`src/rtl/sdp_ram_burst_reader_if.sv`:
```
// Request, RAM read port B and output stream of the burst reader, bundled for port hookup.
// master = requester/RAM/sink environment, slave = the reader itself.
interface sdp_ram_burst_reader_if #(
  parameter int ADDR_W = 9,
  parameter int DATA_W = 32
);
  logic              req_valid;
  logic              req_ready;
  logic [ADDR_W-1:0] req_addr;
  logic [ADDR_W:0]   req_len;
  logic [ADDR_W-1:0] ram_addrb;
  logic [DATA_W-1:0] ram_doutb;
  logic              dout_valid;
  logic              dout_ready;
  logic [DATA_W-1:0] dout_data;
  logic              dout_last;
  logic              busy;

  modport master (
    output req_valid, req_addr, req_len, ram_doutb, dout_ready,
    input  req_ready, ram_addrb, dout_valid, dout_data, dout_last, busy
  );

  modport slave (
    input  req_valid, req_addr, req_len, ram_doutb, dout_ready,
    output req_ready, ram_addrb, dout_valid, dout_data, dout_last, busy
  );
endinterface

```
`src/rtl/sdp_ram_burst_reader.sv`:
```
// Burst read controller for a 1-cycle-latency RAM read port: issues addresses under a
// credit limit so the small output FIFO can never overflow, streaming words with a last tag.
module sdp_ram_burst_reader #(
  parameter int ADDR_W     = 9,
  parameter int DATA_W     = 32,
  parameter int FIFO_DEPTH = 2
) (
  input  logic                  clk,
  input  logic                  reset,
  sdp_ram_burst_reader_if.slave bus
);
  localparam int PTR_W = (FIFO_DEPTH > 1) ? $clog2(FIFO_DEPTH) : 1;
  localparam int CNT_W = $clog2(FIFO_DEPTH + 1);
  localparam int CR_W  = CNT_W + 1;

  typedef enum logic [1:0] {S_IDLE, S_ISSUE, S_DRAIN} state_t;

  typedef struct packed {
    logic              last;
    logic [DATA_W-1:0] data;
  } beat_t;

  state_t            state, state_n;
  logic [ADDR_W-1:0] ptr, addr_hold;
  logic [ADDR_W:0]   remaining;
  logic              inflight, inflight_last;
  beat_t             fifo_q [FIFO_DEPTH];
  logic [PTR_W-1:0]  rd_ptr, wr_ptr;
  logic [CNT_W-1:0]  fifo_count;
  logic [CR_W-1:0]   credit_used;
  logic              accept, issue, push, pop;

  assign accept = (state == S_IDLE) && bus.req_valid && (bus.req_len != '0);
  assign pop    = bus.dout_valid && bus.dout_ready;
  assign push   = inflight;

  // Words buffered plus the one in the RAM pipeline, less the one leaving this cycle,
  // must stay below the FIFO depth; this is what makes the blind push safe.
  assign credit_used = CR_W'(fifo_count) + CR_W'(inflight);
  assign issue = (state == S_ISSUE) && (credit_used < CR_W'(FIFO_DEPTH) + CR_W'(pop));

  assign bus.ram_addrb  = issue ? ptr : addr_hold;
  assign bus.req_ready  = (state == S_IDLE);
  assign bus.busy       = (state != S_IDLE);
  assign bus.dout_valid = (fifo_count != '0);
  assign bus.dout_data  = fifo_q[rd_ptr].data;
  assign bus.dout_last  = fifo_q[rd_ptr].last;

  always_ff @(posedge clk or posedge reset) begin
    if (reset) state <= S_IDLE;
    else       state <= state_n;
  end

  always_comb begin
    state_n = state;
    unique case (state)
      S_IDLE:  if (accept) state_n = S_ISSUE;
      S_ISSUE: if (issue && remaining == (ADDR_W+1)'(1)) state_n = S_DRAIN;
      S_DRAIN: if (pop && bus.dout_last) state_n = S_IDLE;
      default: state_n = S_IDLE;
    endcase
  end

  always_ff @(posedge clk or posedge reset) begin
    if (reset) begin
      ptr           <= '0;
      remaining     <= '0;
      addr_hold     <= '0;
      inflight      <= 1'b0;
      inflight_last <= 1'b0;
    end else begin
      inflight      <= issue;
      inflight_last <= issue && (remaining == (ADDR_W+1)'(1));
      if (accept) begin
        ptr       <= bus.req_addr;
        remaining <= bus.req_len;
      end else if (issue) begin
        ptr       <= ptr + 1'b1;
        remaining <= remaining - 1'b1;
        addr_hold <= ptr;
      end
    end
  end

  always_ff @(posedge clk or posedge reset) begin
    if (reset) begin
      rd_ptr     <= '0;
      wr_ptr     <= '0;
      fifo_count <= '0;
      for (int i = 0; i < FIFO_DEPTH; i++) fifo_q[i] <= '0;
    end else begin
      if (push) begin
        fifo_q[wr_ptr] <= '{last: inflight_last, data: bus.ram_doutb};
        wr_ptr <= (wr_ptr == PTR_W'(FIFO_DEPTH - 1)) ? '0 : wr_ptr + 1'b1;
      end
      if (pop)
        rd_ptr <= (rd_ptr == PTR_W'(FIFO_DEPTH - 1)) ? '0 : rd_ptr + 1'b1;
      fifo_count <= fifo_count + CNT_W'(push) - CNT_W'(pop);
    end
  end
endmodule

```
`src/flat_wrapper.sv`:
```
// flat-port wrapper written by rule: the top's interface ports become plain ports
module sdp_ram_burst_reader_flat 
#(
  parameter int ADDR_W     = 9,
  parameter int DATA_W     = 32,
  parameter int FIFO_DEPTH = 2
)
  (clk, reset, bus_req_valid, bus_req_addr, bus_req_len, bus_ram_doutb, bus_dout_ready, bus_req_ready, bus_ram_addrb, bus_dout_valid, bus_dout_data, bus_dout_last, bus_busy);
  sdp_ram_burst_reader_if #(.ADDR_W(ADDR_W), .DATA_W(DATA_W)) bus_i ();
  input  logic clk;
  input  logic reset;
  input wire logic [$bits(bus_i.req_valid)-1:0] bus_req_valid;
  input wire logic [$bits(bus_i.req_addr)-1:0] bus_req_addr;
  input wire logic [$bits(bus_i.req_len)-1:0] bus_req_len;
  input wire logic [$bits(bus_i.ram_doutb)-1:0] bus_ram_doutb;
  input wire logic [$bits(bus_i.dout_ready)-1:0] bus_dout_ready;
  output wire logic [$bits(bus_i.req_ready)-1:0] bus_req_ready;
  output wire logic [$bits(bus_i.ram_addrb)-1:0] bus_ram_addrb;
  output wire logic [$bits(bus_i.dout_valid)-1:0] bus_dout_valid;
  output wire logic [$bits(bus_i.dout_data)-1:0] bus_dout_data;
  output wire logic [$bits(bus_i.dout_last)-1:0] bus_dout_last;
  output wire logic [$bits(bus_i.busy)-1:0] bus_busy;
  assign bus_i.req_valid = bus_req_valid;
  assign bus_i.req_addr = bus_req_addr;
  assign bus_i.req_len = bus_req_len;
  assign bus_i.ram_doutb = bus_ram_doutb;
  assign bus_i.dout_ready = bus_dout_ready;
  assign bus_req_ready = bus_i.req_ready;
  assign bus_ram_addrb = bus_i.ram_addrb;
  assign bus_dout_valid = bus_i.dout_valid;
  assign bus_dout_data = bus_i.dout_data;
  assign bus_dout_last = bus_i.dout_last;
  assign bus_busy = bus_i.busy;
  sdp_ram_burst_reader #(.ADDR_W(ADDR_W), .DATA_W(DATA_W), .FIFO_DEPTH(FIFO_DEPTH)) u_core (.clk(clk), .reset(reset), .bus(bus_i));
endmodule
```
`config.mk`:
```
export PLATFORM = asap7
export DESIGN_NAME = sdp_ram_burst_reader_flat
export DESIGN_NICKNAME = d
export VERILOG_FILES = /design/src/rtl/sdp_ram_burst_reader_if.sv /design/src/rtl/sdp_ram_burst_reader.sv /design/src/flat_wrapper.sv
export SDC_FILE = /design/constraint.sdc
export NUM_CORES = 1
export LEC_CHECK = 0
export ABC_AREA = 0
export BUFFER_PORTS_ARGS = -buffer_cell BUFx4_ASAP7_75t_R
export CAP_MARGIN = 10
export CORE_MARGIN = 1
export CORE_UTILIZATION = 57
export CORNER = BC
export DETAILED_ROUTE_END_ITERATION = 12
export GPL_TIMING_DRIVEN = 0
export PLACE_DENSITY = 0.84
export SYNTH_ARGS = -nofsm -noshare
export SYNTH_HDL_FRONTEND = slang
export SYNTH_SLANG_ARGS = --single-unit
```
`constraint.sdc`:
```
# times in ps, capacitances in fF
create_clock -name clk -period 280 [get_ports clk]
set_input_delay 56 -clock clk [delete_from_list [all_inputs] [get_ports clk]]
set_output_delay 56 -clock clk [all_outputs]
set_load 1 [all_outputs]
```
`asap7_excerpts/config.mk`:
```
# Some lines of asap7/config.mk
# The design's config.mk overrides what is set with ?=.
export DONT_USE_CELLS          = *x1p*_ASAP7* *xp*_ASAP7*
export DONT_USE_CELLS          += SDF* ICG*
export PLACE_DENSITY ?= 0.60
export MIN_ROUTING_LAYER       ?= M2
export MIN_CLK_ROUTING_LAYER   ?= M4
export MAX_ROUTING_LAYER       ?= M7
```
`asap7_excerpts/tech.lef`:
```
# Some lines of asap7/lef/asap7_tech_1x_201209.lef
LAYER M1
  TYPE ROUTING ;
  DIRECTION VERTICAL ;
  PITCH 0.036 ;
  WIDTH 0.018 ;
END M1
LAYER M2
  TYPE ROUTING ;
  DIRECTION HORIZONTAL ;
  WIDTH 0.018 ;
  PITCH 0.045 0.036 ;
END M2
LAYER M3
  TYPE ROUTING ;
  DIRECTION VERTICAL ;
  PITCH 0.036 ;
  WIDTH 0.018 ;
END M3
LAYER M4
  TYPE ROUTING ;
  DIRECTION HORIZONTAL ;
  PITCH 0.048 ;
  WIDTH 0.024 ;
END M4
LAYER M5
  TYPE ROUTING ;
  DIRECTION VERTICAL ;
  PITCH 0.048 ;
  WIDTH 0.024 ;
END M5
LAYER M6
  TYPE ROUTING ;
  DIRECTION HORIZONTAL ;
  PITCH 0.064 ;
  WIDTH 0.032 ;
END M6
LAYER M7
  TYPE ROUTING ;
  DIRECTION VERTICAL ;
  PITCH 0.064 ;
  WIDTH 0.032 ;
  TYPE ROUTING ;
  DIRECTION VERTICAL ;
END M7
# Some lines of asap7/lef/asap7sc7p5t_28_R_1x_220121a.lef
SITE asap7sc7p5t
  CLASS CORE ;
  SIZE 0.054 BY 0.270 ;
END asap7sc7p5t
```
`asap7_excerpts/setRC.tcl`:
```
# Some lines of asap7/setRC.tcl
# kohm/um and fF/um, for estimates until the routed wires are extracted.
set_layer_rc -layer M2 -resistance 4.62311E-02 -capacitance 1.84542E-01
set_layer_rc -layer M3 -resistance 3.63251E-02 -capacitance 1.53955E-01
set_layer_rc -layer M4 -resistance 2.03083E-02 -capacitance 1.89434E-01
set_layer_rc -layer M5 -resistance 1.93005E-02 -capacitance 1.71593E-01
set_layer_rc -layer M6 -resistance 1.18619E-02 -capacitance 1.76146E-01
set_layer_rc -layer M7 -resistance 1.25311E-02 -capacitance 1.47030E-01
set_wire_rc -signal -resistance 3.23151E-02 -capacitance 1.73323E-01
set_wire_rc -clock -resistance 5.13971E-02 -capacitance 1.44549E-01
```
`asap7_excerpts/cells.lib`:
```
/* Excerpt of the cell library that the flow read, with its values unchanged. It holds, for a
   selection of cell families, the type with the most total area after synthesis of run 1. Some
   cells of the worst setup path after layout of run 1 are included. Some of that path's arcs have
   their delay table, with only the index points near the path's slews and loads. Of an arc's
   conditions, only those that set its delay on the path are kept. Units and nominal conditions, the
   same in each file, are given once. Other cells, attributes and tables are omitted. */
/* asap7/lib/NLDM/asap7sc7p5t_AO_RVT_FF_nldm_211120.lib.gz */
library (asap7sc7p5t_AO_RVT_FF_nldm_211120) {
  delay_model : table_lookup;
  capacitive_load_unit (1,ff);
  leakage_power_unit : "1pW";
  time_unit : "1ps";
  voltage_unit : "1V";
  input_threshold_pct_fall : 50;
  input_threshold_pct_rise : 50;
  nom_temperature : 0;
  nom_voltage : 0.77;
  output_threshold_pct_fall : 50;
  output_threshold_pct_rise : 50;
  slew_lower_threshold_pct_fall : 10;
  slew_lower_threshold_pct_rise : 10;
  slew_upper_threshold_pct_fall : 90;
  slew_upper_threshold_pct_rise : 90;
  operating_conditions (PVT_0P77V_0C) {
    process : 1;
    temperature : 0;
    voltage : 0.77;
  }
  lu_table_template (delay_template_7x7_x1) {
    variable_1 : input_net_transition;
    variable_2 : total_output_net_capacitance;
  }
  cell (AO21x2_ASAP7_75t_R) {
    area : 0.10206;
    pin (Y) {
      direction : output;
      function : "(A1 * A2) + (B)";
      timing () {
        related_pin : "B";
        timing_sense : positive_unate;
        timing_type : combinational;
        when : "(!A1 * A2)";
        cell_fall (delay_template_7x7_x1) {
          index_1 ("5, 10");
          index_2 ("1.44, 2.88, 5.76");
          values ( \
            "18.1785, 20.662, 24.7912", \
            "19.3055, 21.7976, 25.9234" \
          );
        }
      }
    }
    pin (A1) {
      direction : input;
      capacitance : 0.619635;
      rise_capacitance : 0.619635;
      fall_capacitance : 0.612907;
    }
    pin (A2) {
      direction : input;
      capacitance : 0.635558;
      rise_capacitance : 0.635482;
      fall_capacitance : 0.635558;
    }
    pin (B) {
      direction : input;
      capacitance : 0.635811;
      rise_capacitance : 0.628616;
      fall_capacitance : 0.635811;
    }
  }
  cell (AOI21x1_ASAP7_75t_R) {
    area : 0.11664;
    leakage_power () {
      value : 80.7926;
    }
    pin (Y) {
      direction : output;
      function : "(!A1 * !B) + (!A2 * !B)";
    }
    pin (A1) {
      direction : input;
      capacitance : 1.23979;
      rise_capacitance : 1.22328;
      fall_capacitance : 1.23979;
    }
    pin (A2) {
      direction : input;
      capacitance : 1.08977;
      rise_capacitance : 1.08884;
      fall_capacitance : 1.08977;
    }
    pin (B) {
      direction : input;
      capacitance : 1.24162;
      rise_capacitance : 1.24162;
      fall_capacitance : 1.23913;
    }
  }
}
/* asap7/lib/NLDM/asap7sc7p5t_INVBUF_RVT_FF_nldm_220122.lib.gz */
library (asap7sc7p5t_INVBUF_RVT_FF_nldm_211120) {
  lu_table_template (delay_template_7x7_x1) {
    variable_1 : input_net_transition;
    variable_2 : total_output_net_capacitance;
  }
  cell (BUFx4f_ASAP7_75t_R) {
    area : 0.11664;
    pin (Y) {
      direction : output;
      function : "A";
      timing () {
        related_pin : "A";
        timing_sense : positive_unate;
        timing_type : combinational;
        cell_rise (delay_template_7x7_x1) {
          index_1 ("5, 10, 20");
          index_2 ("2.88, 5.76");
          values ( \
            "12.3425, 14.6753", \
            "13.8758, 16.171", \
            "16.5135, 18.815" \
          );
        }
      }
    }
    pin (A) {
      direction : input;
      capacitance : 1.08995;
      rise_capacitance : 1.08995;
      fall_capacitance : 1.08939;
    }
  }
}
/* asap7/lib/NLDM/asap7sc7p5t_OA_RVT_FF_nldm_211120.lib.gz */
library (asap7sc7p5t_OA_RVT_FF_nldm_211120) {
  lu_table_template (delay_template_7x7_x1) {
    variable_1 : input_net_transition;
    variable_2 : total_output_net_capacitance;
  }
  cell (OA21x2_ASAP7_75t_R) {
    area : 0.10206;
    leakage_power () {
      value : 118.393;
    }
    pin (Y) {
      direction : output;
      function : "(A1 * B) + (A2 * B)";
      timing () {
        related_pin : "A2";
        timing_sense : positive_unate;
        timing_type : combinational;
        cell_fall (delay_template_7x7_x1) {
          index_1 ("10, 20, 40");
          index_2 ("1.44, 2.88, 5.76");
          values ( \
            "18.2879, 20.7219, 24.8418", \
            "21.2878, 23.7336, 27.8441", \
            "25.9783, 28.526, 32.736" \
          );
        }
      }
    }
    pin (A1) {
      direction : input;
      capacitance : 0.618357;
      rise_capacitance : 0.61012;
      fall_capacitance : 0.618357;
    }
    pin (A2) {
      direction : input;
      capacitance : 0.64849;
      rise_capacitance : 0.64849;
      fall_capacitance : 0.648421;
    }
    pin (B) {
      direction : input;
      capacitance : 0.636321;
      rise_capacitance : 0.636321;
      fall_capacitance : 0.629252;
    }
  }
}
/* asap7/lib/NLDM/asap7sc7p5t_SIMPLE_RVT_FF_nldm_211120.lib.gz */
library (asap7sc7p5t_SIMPLE_RVT_FF_nldm_250407) {
  lu_table_template (delay_template_7x7) {
    variable_1 : input_net_transition;
    variable_2 : total_output_net_capacitance;
  }
  cell (NAND2x1_ASAP7_75t_R) {
    area : 0.08748;
    cell_leakage_power : 73.0228;
    leakage_power () {
      value : 73.0228;
    }
    pin (Y) {
      direction : output;
      function : "(!A) + (!B)";
    }
    pin (A) {
      direction : input;
      capacitance : 1.07898;
      rise_capacitance : 1.07898;
      fall_capacitance : 1.04531;
    }
    pin (B) {
      direction : input;
      capacitance : 1.08055;
      rise_capacitance : 1.07894;
      fall_capacitance : 1.08055;
    }
  }
  cell (NAND2x2_ASAP7_75t_R) {
    area : 0.1458;
    pin (Y) {
      direction : output;
      function : "(!A) + (!B)";
      timing () {
        related_pin : "B";
        timing_sense : negative_unate;
        timing_type : combinational;
        cell_rise (delay_template_7x7) {
          index_1 ("10, 20");
          index_2 ("2.88, 5.76");
          values ( \
            "10.0419, 14.0515", \
            "12.9648, 17.418" \
          );
        }
      }
    }
    pin (A) {
      direction : input;
      capacitance : 2.09909;
      rise_capacitance : 2.09909;
      fall_capacitance : 2.03619;
    }
    pin (B) {
      direction : input;
      capacitance : 2.22176;
      rise_capacitance : 2.21795;
      fall_capacitance : 2.22176;
    }
  }
}
/* asap7/lib/NLDM/asap7sc7p5t_SEQ_RVT_FF_nldm_220123.lib */
library (asap7sc7p5t_SEQ_RVT_FF_nldm_220123) {
  lu_table_template (delay_template_7x7) {
    variable_1 : input_net_transition;
    variable_2 : total_output_net_capacitance;
  }
  cell (DFFASRHQNx1_ASAP7_75t_R) {
    area : 0.37908;
    leakage_power () {
      value : 190.671;
    }
    pin (QN) {
      direction : output;
      function : "IQN";
      timing () {
        related_pin : "CLK";
        timing_sense : non_unate;
        timing_type : rising_edge;
        cell_fall (delay_template_7x7) {
          index_1 ("10, 20, 40");
          index_2 ("1.44, 2.88");
          values ( \
            "41.9779, 48.2945", \
            "44.7739, 51.0991", \
            "48.9207, 55.2367" \
          );
        }
      }
    }
    pin (CLK) {
      direction : input;
      capacitance : 0.503152;
      rise_capacitance : 0.503152;
      fall_capacitance : 0.502958;
    }
    pin (D) {
      direction : input;
      capacitance : 0.623429;
      rise_capacitance : 0.623429;
      fall_capacitance : 0.620511;
    }
    pin (RESETN) {
      direction : input;
      capacitance : 0.802909;
      rise_capacitance : 0.802909;
      fall_capacitance : 0.800303;
    }
    pin (SETN) {
      direction : input;
      capacitance : 1.16446;
      rise_capacitance : 1.16211;
      fall_capacitance : 1.16446;
    }
    ff (IQN,IQNN) {
      clear : "!SETN";
      clocked_on : "CLK";
      next_state : "!D";
      preset : "!RESETN";
    }
  }
}
```
### After elaboration in Yosys (flattened, before gate mapping)

Cells that the tools add are included.

* word-level logic and storage cells: 63
* register bits: 102
* output and inout port bits: 45

* add/sub/neg operators: 8
* reductions and logical operators: 13
* mux-type cells: 17
* eq/ne operators: 6
* magnitude comparators: 4
* bitwise operators: 2

Operators with widths (number)
* 33-bit 2-to-1 mux: 4
* 66-bit bitwise mux: 1
* 33-bit demux with 1-bit select: 1
* 9-bit 2-to-1 mux: 3
* 10-bit 2-to-1 mux: 2
* 10-bit by 1-bit == test with 1-bit output, second input constant: 1
* 10-bit nonzero test: 1
* 10-bit by 1-bit subtractor with 10-bit output, second input constant: 1
* 9-bit by 1-bit adder with 9-bit output, second input constant: 1
* 1-bit logical AND: 7
* 2-bit 2-to-1 mux: 3
* 2-bit case mux with 3 select lines: 1
* 2-bit nonzero test: 3
* 2-bit >= comparator, second input constant: 2
* 2-bit by 1-bit inequality test with 1-bit output, second input constant: 2
* 1-bit NOT with 2-bit output: 2
* 2-bit by 1-bit adder with 3-bit output: 1
* 2-bit by 1-bit adder with 3-bit output, first input constant: 1
* 3-bit less-than comparator: 1
* 3-bit AND reduction: 1
* 1-bit adder, second input constant: 2
* 2-bit by 1-bit adder with 2-bit output: 1
* 2-bit by 1-bit == test with 1-bit output, second input constant: 1
* 2-bit == test, second input constant: 1
* other kinds (5): 6

### Depth between registers and ports, before layout

Gate-level depths: netlist of run 1.

* depth after elaboration: 8
* gate-level depth with buffers: 7
* mapped depth without buffers: 6

### Worst setup path before layout of run 1

Ideal clock, no wire load.

* kind: in2out
* start: input port bus_dout_ready
* end: output port bus_ram_addrb[0]
* setup slack: 55.2 ps
* cell stages on the path: 6
* required time: 224.0 ps
* arrival: 168.8 ps
* path buffers: 2
* cells stage by stage: OA21x2 > AO21x2 > NAND2x2 > BUFx3 > BUFx3 > OA21x2

* longest elaborated chain between the ends: 5

RTL lines
* start: declaration: RTL line flat_wrapper.sv:16 `input wire logic [$bits(bus_i.dout_ready)-1:0] bus_dout_ready;`
* 1-bit logical AND: RTL line sdp_ram_burst_reader.sv:34 `assign pop = bus.dout_valid && bus.dout_ready;`
* 2-bit by 1-bit adder with 3-bit output: RTL line sdp_ram_burst_reader.sv:40 `assign issue = (state == S_ISSUE) && (credit_used < CR_W'(FIFO_DEPTH) + CR_W'(pop));`
* 3-bit less-than comparator: RTL line sdp_ram_burst_reader.sv:40
* 1-bit logical AND: RTL line sdp_ram_burst_reader.sv:40
* 9-bit 2-to-1 mux
* end: declaration: RTL line flat_wrapper.sv:18 `output wire logic [$bits(bus_i.ram_addrb)-1:0] bus_ram_addrb;`

No other way between the ends.

### Final worst setup path of run 1

* start: register u_core.fifo_count[0]
* end: output port bus_ram_addrb[3]

* longest elaborated chain between the ends: 6
* elaborated cells on any way between the ends: 7

RTL lines
* start: declaration: RTL line sdp_ram_burst_reader.sv:29 `logic [CNT_W-1:0] fifo_count;`
* start signal: assignment: RTL line sdp_ram_burst_reader.sv:98 `fifo_count <= fifo_count + CNT_W'(push) - CNT_W'(pop);`
* 2-bit nonzero test: RTL line sdp_ram_burst_reader.sv:45 `assign bus.dout_valid = (fifo_count != '0);`
* 1-bit logical AND: RTL line sdp_ram_burst_reader.sv:34
* 2-bit by 1-bit adder with 3-bit output: RTL line sdp_ram_burst_reader.sv:40
* 3-bit less-than comparator *: RTL line sdp_ram_burst_reader.sv:40
* 1-bit logical AND *: RTL line sdp_ram_burst_reader.sv:40
* 9-bit 2-to-1 mux *

Every way passes the cells marked *; elsewhere a longest branch is shown, timed or not.

### Cells and area after synthesis of run 1, for the excerpt's cell types

Cells by type
* DFFASRHQNx1: number 102, total area 38.666 µm²
* OA21x2: number 80, total area 8.165 µm²
* NAND2x1: number 79, total area 6.911 µm²
* AOI21x1: number 46, total area 5.365 µm²
* NAND2x2: number 1, total area 0.146 µm²
* BUFx4f: number 1, total area 0.117 µm²
* AO21x2: number 1, total area 0.102 µm²
* other types (30): number 165, total area 14.974 µm²
* all cells: number 475, total area 74.445 µm²

### Worst setup path after layout of run 1, arc by arc

Extracted parasitics: loads include the wires, and delays are computed at the effective capacitance, not at the whole load.

* kind: reg2out
* clock arrival at the launching flip-flop: 48.4 ps

Arc by arc
* DFFASRHQNx1: timing arc CLK to QN, edges rise to fall, input wire delay 0.0 ps, input slew 20.1 ps, fanout 3, load capacitance 2.70 fF, cell delay 50.1 ps, arrival at the output 98.5 ps
* OA21x2: timing arc A2 to Y, edges fall to fall, input wire delay 0.4 ps, input slew 26.4 ps, fanout 1, load capacitance 0.68 fF, cell delay 21.5 ps, arrival at the output 120.4 ps
* AO21x2: timing arc B to Y, edges fall to fall, input wire delay 0.0 ps, input slew 6.6 ps, fanout 3, load capacitance 4.72 fF, cell delay 23.3 ps, arrival at the output 143.7 ps
* NAND2x2: timing arc B to Y, edges fall to rise, input wire delay 0.7 ps, input slew 17.9 ps, fanout 4, load capacitance 4.23 fF, cell delay 14.1 ps, arrival at the output 158.5 ps
* BUFx6f: timing arc A to Y, edges rise to rise, input wire delay 0.7 ps, input slew 18.7 ps, fanout 5, load capacitance 7.84 fF, cell delay 17.0 ps, arrival at the output 176.2 ps
* BUFx4f: timing arc A to Y, edges rise to rise, input wire delay 1.0 ps, input slew 12.8 ps, fanout 4, load capacitance 4.58 fF, cell delay 15.8 ps, arrival at the output 193.0 ps
* AOI21x1: timing arc A2 to Y, edges rise to fall, input wire delay 0.2 ps, input slew 10.4 ps, fanout 1, load capacitance 0.68 fF, cell delay 6.9 ps, arrival at the output 200.1 ps
* BUFx4: timing arc A to Y, edges fall to fall, input wire delay 0.1 ps, input slew 12.1 ps, fanout 1, load capacitance 1.47 fF, cell delay 19.9 ps, arrival at the output 220.0 ps

* arrival: 220.2 ps
* required time: 224.0 ps
* setup slack: 3.8 ps

==> reports/metrics.csv, run 1 <==
stage;metric;value;unit
status;status;finished, final reports clean;
timing;rsz0062_at_grt;yes;
global_route;grt_usage;10.7;%
clock_network;root_buffer;BUFx4;
setup_path;r2r_slack;79;ps
finish;finalInstanceArea;94.9;sq um
power;total_power;3.45;mW
placed_design;port_buffers;99;
hold_path;whs_endpoint;u_core.ptr[0];
timing;max-slew-margin-rel;73.2;%
synth;ys_types;37;
detailed_routing;drtPass1Iterations;3;
timing;fmaxAchievable;3.62;GHz
setup_path;timing.rr.end;u_core.ptr[4];
hold_path;hold_depth;3;
clock_network;cts_max_path_buffers;2;
global_route;grt_remaining_overflow;0;
synth;syn_avg_cell_area;0.157;sq um
timing;period_share;98.7;%
power;ir_worst_vdd;0.0100;V
synth;synth_flop_cell;DFFASRHQNx1;
clock_network;h-tree-depth;3;
placed_design;dpl.cell_count;761;
finish;syn_to_final_growth;27.4;%
timing;fin_crit;276;ps
finish;diodes;0;
timing;fin_setup_tns;0;ps
global_route;globalRoutem4Util;2.53;%
global_route;grt_pass1_wl;2.50;mm
detailed_routing;drt_iter0_markers;157;
timing;hold_violations;0;
hold_path;hold_class;in -> reg;
global_route;grt-busiest-layer;M2;
die;num_io_pins;100;
synth;async_flop_share;100;%
setup_path;crit_required;224;ps
synth;seq_area_frac_synth;51.9;%
synth;synth-seq-cells;102;
clock_network;holdBufCountCts;0;
synth;synth_area;74.4;sq um
timing;maxSlewViolCount;0;
die;start_util;57.6;%
setup_path;worst_setup_path_start_kind;register;
detailed_routing;routedWlPerCell;1.93;um
detailed_routing;vias;5334;
detailed_routing;vias_per_cell;6.81;
detailed_routing;wirelength;1.51;mm
placed_design;placed_area;92.1;sq um
synth;postSynthCellCount;475;
timing;fin_skew;3.19;ps
clock_network;clock_latency;49;ps
die;die_y;13.4;um
synth;yosys_warnings;1;
power;p_leak;50.0;nW
setup_path;critical_path_class;reg -> out;
job;max_cap_violations;0;
placed_design;gp_congestion;0.533;
die;coreArea;129;sq um
setup_path;critical_path.endpoint_type;output pin;
setup_path;r2r_cells;8;
global_route;grt_pass1_vias;5134;
die;die-area;180;sq um
global_route;grt_max_degree;42;
detailed_routing;final_antenna_net_count;0;
placed_design;dpl.hpwl;1.12;mm
die;die_w;13.4;um
clock_network;cts_tree;done;
finish;layout_common_cells;BUFx4 (103), DFFASRHQNx1 (102), TIEHIx1 (102);
setup_path;arrival;220;ps
finish;final_common_cell;BUFx4;
timing;setup_viol;0;
global_route;gr-usage-m3;22.6;%
clock_network;cts_sinks;102;
timing;worst_slew_pin_slew;85.9;ps
hold_path;hp-start;bus_req_addr[0];
clock_network;numCtsBuffers;9;
setup_path;r2r_start;u_core.fifo_count[0];
setup_path;cp_max_fo;5;
finish;drive_gt1_share;41.8;%
finish;final_util;73.4;%
global_route;grtUsagem2;23.7;%
die;rows;42;
clock_network;path_clk_slew;20;ps
finish;fin_cells;783;
finish;finalNetCount;750;
detailed_routing;drc;0;
power;p_per_area;36300;nW/um^2
## synthesized netlist by cell type (all sizes together) (2+ instances only)
master	number	area share (%)
DFFASRHQN	102	52
NAND2	80	9.5
OA21	80	11
AOI21	46	7.2
AND2	38	4.5
BUF	29	3.1
INV	24	1.4
AO21	16	1.9
AO32	8	1.3
AND3	7	0.82
AND4	7	1.0
OR4	5	0.71
AO221	4	0.80
OR2	4	0.47
OR3	4	0.47
XNOR2	4	0.86
NOR2	3	0.35
NOR3	2	0.43
OAI21	2	0.31
OAI22	2	0.39
## power by group
group | switching [mW] | total [mW] | internal, mW
Clock | 0.169 | 0.316 | 0.147
Combinational | 0.848 | 1.94 | 1.09
Sequential | 0.227 | 1.19 | 0.968
## kinds of logic (layout without fill, tap and decap cells)
logic type,after synthesis,in the layout,synth area share [%]
flip-flops,102,102,51.9
other,1,102,0.0588
AND/OR/NAND/NOR,151,151,18.4
XOR/XNOR,5,5,1.08
buffers and inverters,53,176,4.50
AO/OA/AOI/OAI,163,163,24.0
## critical path: stages (launching register included)
cell	delay [ps]
DFFASRHQNx1	50
OA21x2	21
AO21x2	23
NAND2x2	14
BUFx6f	17
BUFx4f	16
AOI21x1	7
BUFx4	20
## registers in the layout (all words and copies together) (netlist names)
signal,count
u_core.addr_hold,9
u_core.fifo_count,2
u_core.fifo_q,66
u_core.inflight,1
u_core.inflight_last,1
u_core.ptr,9
u_core.rd_ptr,1
u_core.remaining,10
u_core.state,2
u_core.wr_ptr,1
## area by class of cell
| cell class | instances | area (sq um) |
|---|---|---|
| sequential | 102 | 38.7 |
| fill | 699 | 34.3 |
| multi-input combinational | 319 | 32.4 |
| timing repair buffer | 108 | 11.6 |
| tie | 102 | 4.46 |
| buffer | 29 | 2.52 |
| tap | 84 | 2.45 |
| clock buffer | 15 | 1.72 |
| inverter | 24 | 1.09 |
## worst max path at each step
stage | slack, ps | end | start
finish | 4 | bus_ram_addrb[3] | u_core.fifo_count[0]
global route | -3 | bus_ram_addrb[7] | u_core.fifo_count[0]
CTS | 0.6 | bus_ram_addrb[8] | u_core.fifo_count[0]
detailed placement | 9 | bus_ram_addrb[4] | bus_dout_ready
global placement | -29 | u_core.fifo_q[57] | reset
floorplan | 37 | u_core.addr_hold[0] | reset
## metal layers
layer	share of wire, %	vias up	wire length, um
M1	-	1944	-
M2	33	2945	505
M3	52	377	786
M4	11	68	163
M5	3.9	0	59
M6	0	0	0
M7	0	-	0
## what timing repair did
action | in CTS | in global routing
pin swaps | 1 | 2
endpoints found under the setup margin | 9 | 9
resized for setup | 7 | 10
setup buffers | 5 | 0
cloned | 2 | 0
## metrics by stage
stage | worst slack [ps] | hold WS [ps]
floorplan | 36.6 | 39.9
global placement | -28.5 | 41.2
detailed placement | 9.43 | 41.9
CTS | 0.576 | 23.2
global route | -3.28 | 21.5
finish | 3.78 | 24.6
(Power assumes the default switching activity.)
==> run 2, diff against run 1 <==
ABC_AREA = 1   (was 0)
CORE_UTILIZATION = 58   (was 57)
PLACE_DENSITY = 0.85   (was 0.84)
==> run 2 against run 1 <==
The flow now finishes with violations (setup timing). Combinational power rose by 9%. Sequential cell count did not move. Synthesized cell count increased by 15%. First-iteration DRC count is 54% lower. Critical endpoint is now bus_ram_addrb[0]. Synthesized area is 7.2% higher. Clock power is 11% higher. Core utilization grew 2.1 points.
==> reports/metrics.csv, run 2 <==
stage;metric;value;unit;change
placed_design;dpl_worst_slack;-8.19;ps;-17.6 ps
setup_path;worst_setup_path_start_kind;register;;
finish;layout_common_cells;DFFASRHQNx1 (102), TIEHIx1 (102), BUFx4 (99);;
placed_design;port_buffers;99;;unchanged
detailed_routing;wirelength;1.60;mm;+5.5%
synth;yosysTopAreaCell;DFFASRHQNx1;;
setup_path;endpoint;bus_ram_addrb[0];;
power;power_frac_seq;32.1;%;-2.6 points
setup_path;r2r_slack;38;ps;-42 ps
detailed_routing;wl_m4;144;um;-12%
synth;synth-seq-cells;102;;unchanged
clock_network;clock_latency;50;ps;about the same
synth;synth_area;79.8;sq um;+7.2%
synth;synth_top_area_share;48.4;%;-3.5 points
clock_network;holdBufCountCts;0;;unchanged
finish;regMostFlops;u_core.fifo_q;;
timing;fin_crit;288;ps;+12.2 ps
power;swShare;38.6;%;+2.5 points
clock_network;cts_tree;done;;
timing;setup_viol;9;;+9
finish;finalNetCount;835;;+11%
setup_path;timing.rr.end;u_core.remaining[1];;
setup_path;critPathLaunch;u_core.inflight;;
detailed_routing;drt_iter0_markers;72;;-54%
die;die_y;13.7;um;+2.3%
status;status;finished with violations;;
timing;fmaxAchievable;3.47;GHz;-4.2%
finish;fillers;673;;-3.7%
setup_path;cp_num_cells;8;;+1
timing;period_share;103;%;+4.4 points
detailed_routing;m2_length;549;um;+8.7%
hold_path;hold_class;in -> reg;;
clock_network;numCtsBuffers;9;;unchanged
finish;largest_register_ffs;66;;unchanged
die;num_io_pins;100;;unchanged
setup_path;crit_path_cell_trace;BUFx3, XNOR2x2, NAND2x1, AOI21x1, INVx2, BUFx6f, AO21x1, BUFx4f;;
global_route;grt_remaining_overflow;0;;unchanged
synth;synth.area.top_cells;DFFASRHQNx1 (48%), NOR2x1 (8.3%), NAND2x1 (7.5%), AOI21x1 (7.5%), AO21x1 (5.1%);;
timing;rsz0062_at_grt;yes;;
clock_network;cts_sinks;102;;unchanged
synth;seq_area_frac_synth;48.4;%;-3.5 points
setup_path;critPathTopFamily;buffers and inverters;;
die;start_util;59.0;%;+1.3 points
global_route;grt_max_degree;39;;-7.1%
global_route;grt_pass1_wl;2.67;mm;+6.8%
detailed_routing;vias;5657;;+6.1%
detailed_routing;wl_m3;831;um;+5.7%
synth;synth_flop_cell;DFFASRHQNx1;;
finish;final_util;75.5;%;+2.1 points
global_route;grt_pass1_vias;5598;;+9.0%
setup_path;cp_max_fo;7;;+2
finish;diodes;0;;unchanged
timing;worst_slew_pin_slew;130;ps;+43.8 ps
setup_path;worst-path-buf-inv;4;;+1
synth;synth_most_common_cell;DFFASRHQNx1;;
detailed_routing;vias_per_cell;6.49;;-4.7%
synth;ys_types;26;;-30%
status;violations;setup timing;;
clock_network;root_buffer;BUFx4;;
die;die-area;189;sq um;+4.6%
setup_path;max_stage_delay;41;ps;-9 ps
synth;async_flop_share;100;%;unchanged
setup_path;crit_required;224;ps;about the same
clock_network;h-tree-depth;3;;unchanged
clock_network;path_clk_slew;22;ps;+2 ps
power;p_comb_share;58.3;%;+2.1 points
timing;maxSlewViolCount;0;;unchanged
placed_design;dpl.cell_count;834;;+9.6%
finish;reg_top3;u_core.fifo_q: 66 flops, u_core.remaining: 10 flops;;
detailed_routing;drc;0;;unchanged
global_route;grt_usage;10.8;%;+0.056 points
synth;synth_common_cells;DFFASRHQNx1 (102), NOR2x1 (76), NAND2x1 (68), AOI21x1 (51), AO21x1 (47);;
job;max_cap_violations;0;;unchanged
detailed_routing;final_antenna_net_count;0;;unchanged
power;p_per_area;35600;nW/um^2;-1.9%
hold_path;hold_depth;3;;unchanged
power;ir_worst_vdd;0.0110;V;+9.5%
die;coreArea;135;sq um;+4.8%
setup_path;arrival;232;ps;+12 ps
finish;fin_cells;871;;+11%
setup_path;critical_path_class;reg -> out;;
synth;yosys_warnings;1;;unchanged
power;p_int;2.24;mW;+1.6%
power;p_leak;52.2;nW;+4.6%
timing;setup_ws;-8.45;ps;-12.2 ps
setup_path;critical_path.endpoint_type;output pin;;
die;rows;43;;+2.4%
placed_design;dpl.hpwl;1.17;mm;+4.5%
synth;postSynthCellCount;546;;+15%
power;clockPowerShare;9.6;%;+0.4 points
power;switchingPower;1.41;mW;+13%
timing;max-slew-margin-rel;59.5;%;-14 points
clock_network;cts_max_path_buffers;2;;unchanged
die;die_w;13.7;um;+2.3%
timing;hold_violations;0;;unchanged
finish;drive_gt1_share;35.2;%;-6.6 points
detailed_routing;drtPass1Iterations;3;;unchanged
detailed_routing;routedWlPerCell;1.83;um;-5.2%
setup_path;r2r_start;u_core.inflight;;
synth;syn_avg_cell_area;0.146;sq um;-6.7%
timing;fin_skew;3.43;ps;+0.239 ps
setup_path;critPathSlowestCell;DFFASRHQNx1;;
placed_design;gp_congestion;0.528;;-0.96%
setup_path;r2r_cells;10;;+2
finish;syn_to_final_growth;28.1;%;
[run 2: layout make-up]
class,instances,area (sq um),share of cell area (%)
sequential,102,38.7,37.8
multi-input combinational,375,37.7,36.8
timing repair buffer,123,12.8,12.5
tie,102,4.46,4.36
tap,86,2.51,2.45
buffer,29,2.39,2.34
inverter,38,1.76,1.72
clock buffer,13,1.74,1.70
clock inverter,3,0.277,0.271
[run 2: metrics by stage]
step / setup TNS, ps / power, mW / instance area [sq um] / hold WS, ps
final: -48.3 / 3.64 / 102 / 21.5
after global routing: -137 / 3.77 / 102 / 19.2
after CTS: -51.9 / 3.63 / 102 / 20.7
after detailed placement: -38.0 / 3.15 / 97.5 / 41.6
after global placement: -2678 / 3.12 / 96.9 / 40.9
after floorplan: 0 / 2.62 / 84.3 / 40.0
[run 2: how the worst min path moves through the flow]
| stage | slack [ps] | to | start |
|---|---|---|---|
| floorplan | 40 | u_core.addr_hold[1] | u_core.addr_hold[1] |
| global placement | 41 | u_core.addr_hold[1] | u_core.addr_hold[1] |
| detailed placement | 42 | u_core.addr_hold[1] | u_core.addr_hold[1] |
| CTS | 21 | u_core.remaining[0] | bus_req_len[0] |
| global route | 19 | u_core.remaining[3] | bus_req_len[3] |
| finish | 22 | u_core.remaining[0] | bus_req_len[0] |
[run 2: per-layer routing]
layer  part of all wire (%)  global-route usage, %
M3                       52                   22.2
M5                      4.5                   4.39
M2                       34                   24.0
M7                        0                      0
M6                        0                      0
M4                      9.0                   2.35
[run 2: power groups by stage]
stage          Combinational (mW)  Clock, mW  Sequential [mW]
2_1_floorplan                1.46          0             1.16
3_3_place_gp                 1.94          0             1.18
3_5_place_dp                 1.96          0             1.18
4_1_cts                      2.11      0.354             1.17
5_1_grt                      2.22      0.370             1.19
6_report                     2.12      0.350             1.17
[run 2: cell families (layout without fill, tap and decap cells)]
kind of cell	count (synthesis)	in the layout	share of synthesized area, %
buffers and inverters	68	206	4.99
flip-flops	102	102	48.4
other	1	102	0.0548
XOR/XNOR	10	10	2.01
AO/OA/AOI/OAI	159	159	21.2
AND/OR/NAND/NOR	206	206	23.3
[run 2: worst register-to-register path, stage delays in order, from the launching register on]
cell	delay (ps)
DFFASRHQNx1	41
BUFx3	19
XNOR2x2	24
NAND2x1	8
AOI21x1	21
BUFx3	25
BUFx3	21
NOR2x2	25
INVx3	23
OAI21x1	14
OAI21x1	7
[run 2: what timing repair did]
item | in CTS | in global routing
endpoints found under the setup margin | 9 | 15
resized for setup | 18 | 9
setup buffers | 21 | 1
pin swaps | 6 | 3
endpoints found under the hold margin | 0 | 0
==> run 3, diff against run 2 <==
CAP_MARGIN = 20   (was 10)
CORE_UTILIZATION = 31   (was 58)
PLACE_DENSITY = 0.53   (was 0.85)
SLEW_MARGIN = 20   (was default)
==> run 3 against run 2 <==
The run still ends with setup timing unresolved. Global-route usage decreased by 4.0 points. Worst setup slack got worse by 0.69 ps. Via count decreased by 1.7%. Critical path depth unchanged. Sequential share of layout area decreased by 0.30 points. Total power about the same. Die area increased by 73%. Sequential power about the same. Wire length increased by 11%.
==> reports/metrics.csv, run 3 (same netlist as run 2, synthesis figures left out) <==
stage;metric;value;unit;change
power;total_power;3.64;mW;about the same
finish;drive_gt1_share;35.1;%;-0.083 points
finish;seqCellArea;38.7;sq um;unchanged
finish;reg_top3;u_core.fifo_q: 66 flops, u_core.remaining: 10 flops;;
finish;layout_common_cells;DFFASRHQNx1 (102), TIEHIx1 (102), BUFx4 (99);;
setup_path;worst_setup_path_start_kind;register;;
detailed_routing;vias_per_cell;6.16;;-5.1%
setup_path;critical_path_class;reg -> out;;
global_route;grt_pass1_wl;2.80;mm;+4.9%
job;max_cap_violations;0;;unchanged
finish;largest_register_ffs;66;;unchanged
status;status;finished with violations;;
detailed_routing;m2_length;726;um;+32%
setup_path;crit_required;224;ps;about the same
timing;fin_setup_tns;-55.4;ps;-7.12 ps
power;p_leak;52.2;nW;-0.12%
placed_design;placed_area;98.5;sq um;+0.97%
finish;finalNetCount;834;;-0.12%
placed_design;dpl.cell_count;866;;+3.8%
power;p_per_area;35300;nW/um^2;-0.90%
finish;final_util;40.5;%;-35 points
clock_network;cts_max_path_buffers;2;;unchanged
detailed_routing;wl_m3;857;um;+3.1%
finish;diodes;0;;unchanged
placed_design;port_buffers;99;;unchanged
timing;hold_violations;0;;unchanged
detailed_routing;vias;5560;;-1.7%
detailed_routing;final_antenna_net_count;0;;unchanged
timing;rsz0062_at_grt;yes;;
global_route;grt_remaining_overflow;0;;unchanged
clock_network;h-tree-depth;3;;unchanged
setup_path;critPathSlowestCell;DFFASRHQNx1;;
status;violations;setup timing;;
clock_network;path_clk_slew;30;ps;+8 ps
timing;setup_viol;9;;unchanged
timing;fin_crit;289;ps;+0.691 ps
timing;period_share;103;%;+0.25 points
die;die_w;18.0;um;+31%
detailed_routing;drc;0;;unchanged
clock_network;root_buffer;BUFx4;;
timing;setup_ws;-9.14;ps;-0.691 ps
die;die-area;326;sq um;+73%
finish;syn_to_final_growth;29.1;%;
clock_network;numCtsBuffers;9;;unchanged
detailed_routing;drt_iter0_markers;76;;+5.6%
clock_network;cts_tree;done;;
power;ir_worst_vdd;0.00796;V;-27%
detailed_routing;wirelength;1.77;mm;+11%
die;coreArea;255;sq um;+88%
global_route;grt_max_degree;41;;+5.1%
timing;maxSlewViolCount;0;;unchanged
placed_design;dpl_worst_slack;-8.22;ps;-0.0307 ps
setup_path;arrival;233;ps;about the same
setup_path;max_stage_delay;42;ps;about the same
finish;fillers;1281;;+90%
detailed_routing;wl_m4;137;um;-4.9%
placed_design;dpl.hpwl;1.29;mm;+9.8%
global_route;grt_pass1_vias;5450;;-2.6%
timing;whs;18.5;ps;-3.05 ps
finish;fin_cells;902;;+3.6%
timing;fin_skew;3.52;ps;+0.0918 ps
die;start_util;31.4;%;-28 points
die;num_io_pins;100;;unchanged
timing;max-slew-margin-rel;74.3;%;+15 points
timing;worst_slew_pin_slew;82.2;ps;-47.5 ps
hold_path;hold_class;in -> reg;;
setup_path;critical_path.endpoint_type;output pin;;
clock_network;cts_sinks;102;;unchanged
clock_network;clock_latency;50;ps;about the same
finish;finalInstanceArea;103;sq um;+0.81%
global_route;grt_usage;6.75;%;-4.0 points
timing;fmaxAchievable;3.46;GHz;-0.24%
setup_path;crit_path_cell_trace;BUFx3, XNOR2x2, NAND2x1, AOI21x1, BUFx6f, NOR2x2, AO21x1, BUFx4f;;
finish;multi_input_area;37.7;sq um;unchanged
detailed_routing;drtPass1Iterations;3;;unchanged
finish;regMostFlops;u_core.fifo_q;;
setup_path;cp_max_fo;8;;+1
detailed_routing;routedWlPerCell;1.97;um;+7.3%
die;rows;59;;+37%
placed_design;gp_congestion;0.549;;+4.1%
die;die_y;18.0;um;+31%
clock_network;holdBufCountCts;0;;unchanged
[run 3: cell count changes in the layout (fill, tap and decap cells not counted)]
cell and delta:
BUFx3 +1, INVx2 -1, INVx4 -1, BUFx8 -1
INVx5 +2, BUFx2 -2, INVx3 +1
[run 3: critical path: cells and delay by family (launching register included)]
family,cells,cell delay [ps]
buffers and inverters,3,55
xor gates and xnor gates,1,24
AOI/OAI and AO/OA,2,41
DFF,1,42
and+or+nand+nor,2,17
[run 3: cell type report]
cell class | instances | area share, %
multi-input combinational | 375 | 36.5
clock buffer | 12 | 1.51
inverter | 38 | 1.73
sequential | 102 | 37.5
timing repair buffer | 122 | 12.3
buffer | 29 | 2.35
tie | 102 | 4.33
clock inverter | 4 | 0.382
tap | 118 | 3.34
[run 3: power by group]
| part | internal, mW | switching (mW) |
|---|---|---|
| clock network | 0.153 | 0.200 |
| registers | 0.942 | 0.224 |
| logic | 1.13 | 0.994 |
| total | 2.22 | 1.42 |
[run 3: per-layer routing]
metal / GRT usage, % / share of wire (%) / up-vias
M7: 0 / 0 / -
M6: 0 / 0 / 0
M5: 1.88 / 3.0 / 0
M4: 1.84 / 7.7 / 51
M3: 13.4 / 48 / 262
M2: 15.9 / 41 / 3127
M1: - / - / 2120
[run 3: repair_timing]
action | 4_1_cts | 5_1_grt
setup buffers | 18 | 3
hold endpoints to repair | 0 | 0
setup endpoints to repair | 9 | 37
resized for setup | 23 | 7
pin swaps | 7 | 3
[run 3: final timing paths]
check | start | depth (start not counted) | slack, ps | end
setup / recovery | u_core.inflight | 8 | -9 | bus_ram_addrb[5]
hold / removal | bus_ram_doutb[19] | 2 | 18 | u_core.fifo_q[19]
setup reg to reg | u_core.state[0] | 8 | 59 | u_core.ptr[2]
hold reg to reg | u_core.addr_hold[3] | 1 | 41 | u_core.addr_hold[3]
max in group asynchronous | reset | 4 | 165 | u_core.fifo_q[48]
min in group asynchronous | reset | 2 | 22 | u_core.addr_hold[2]
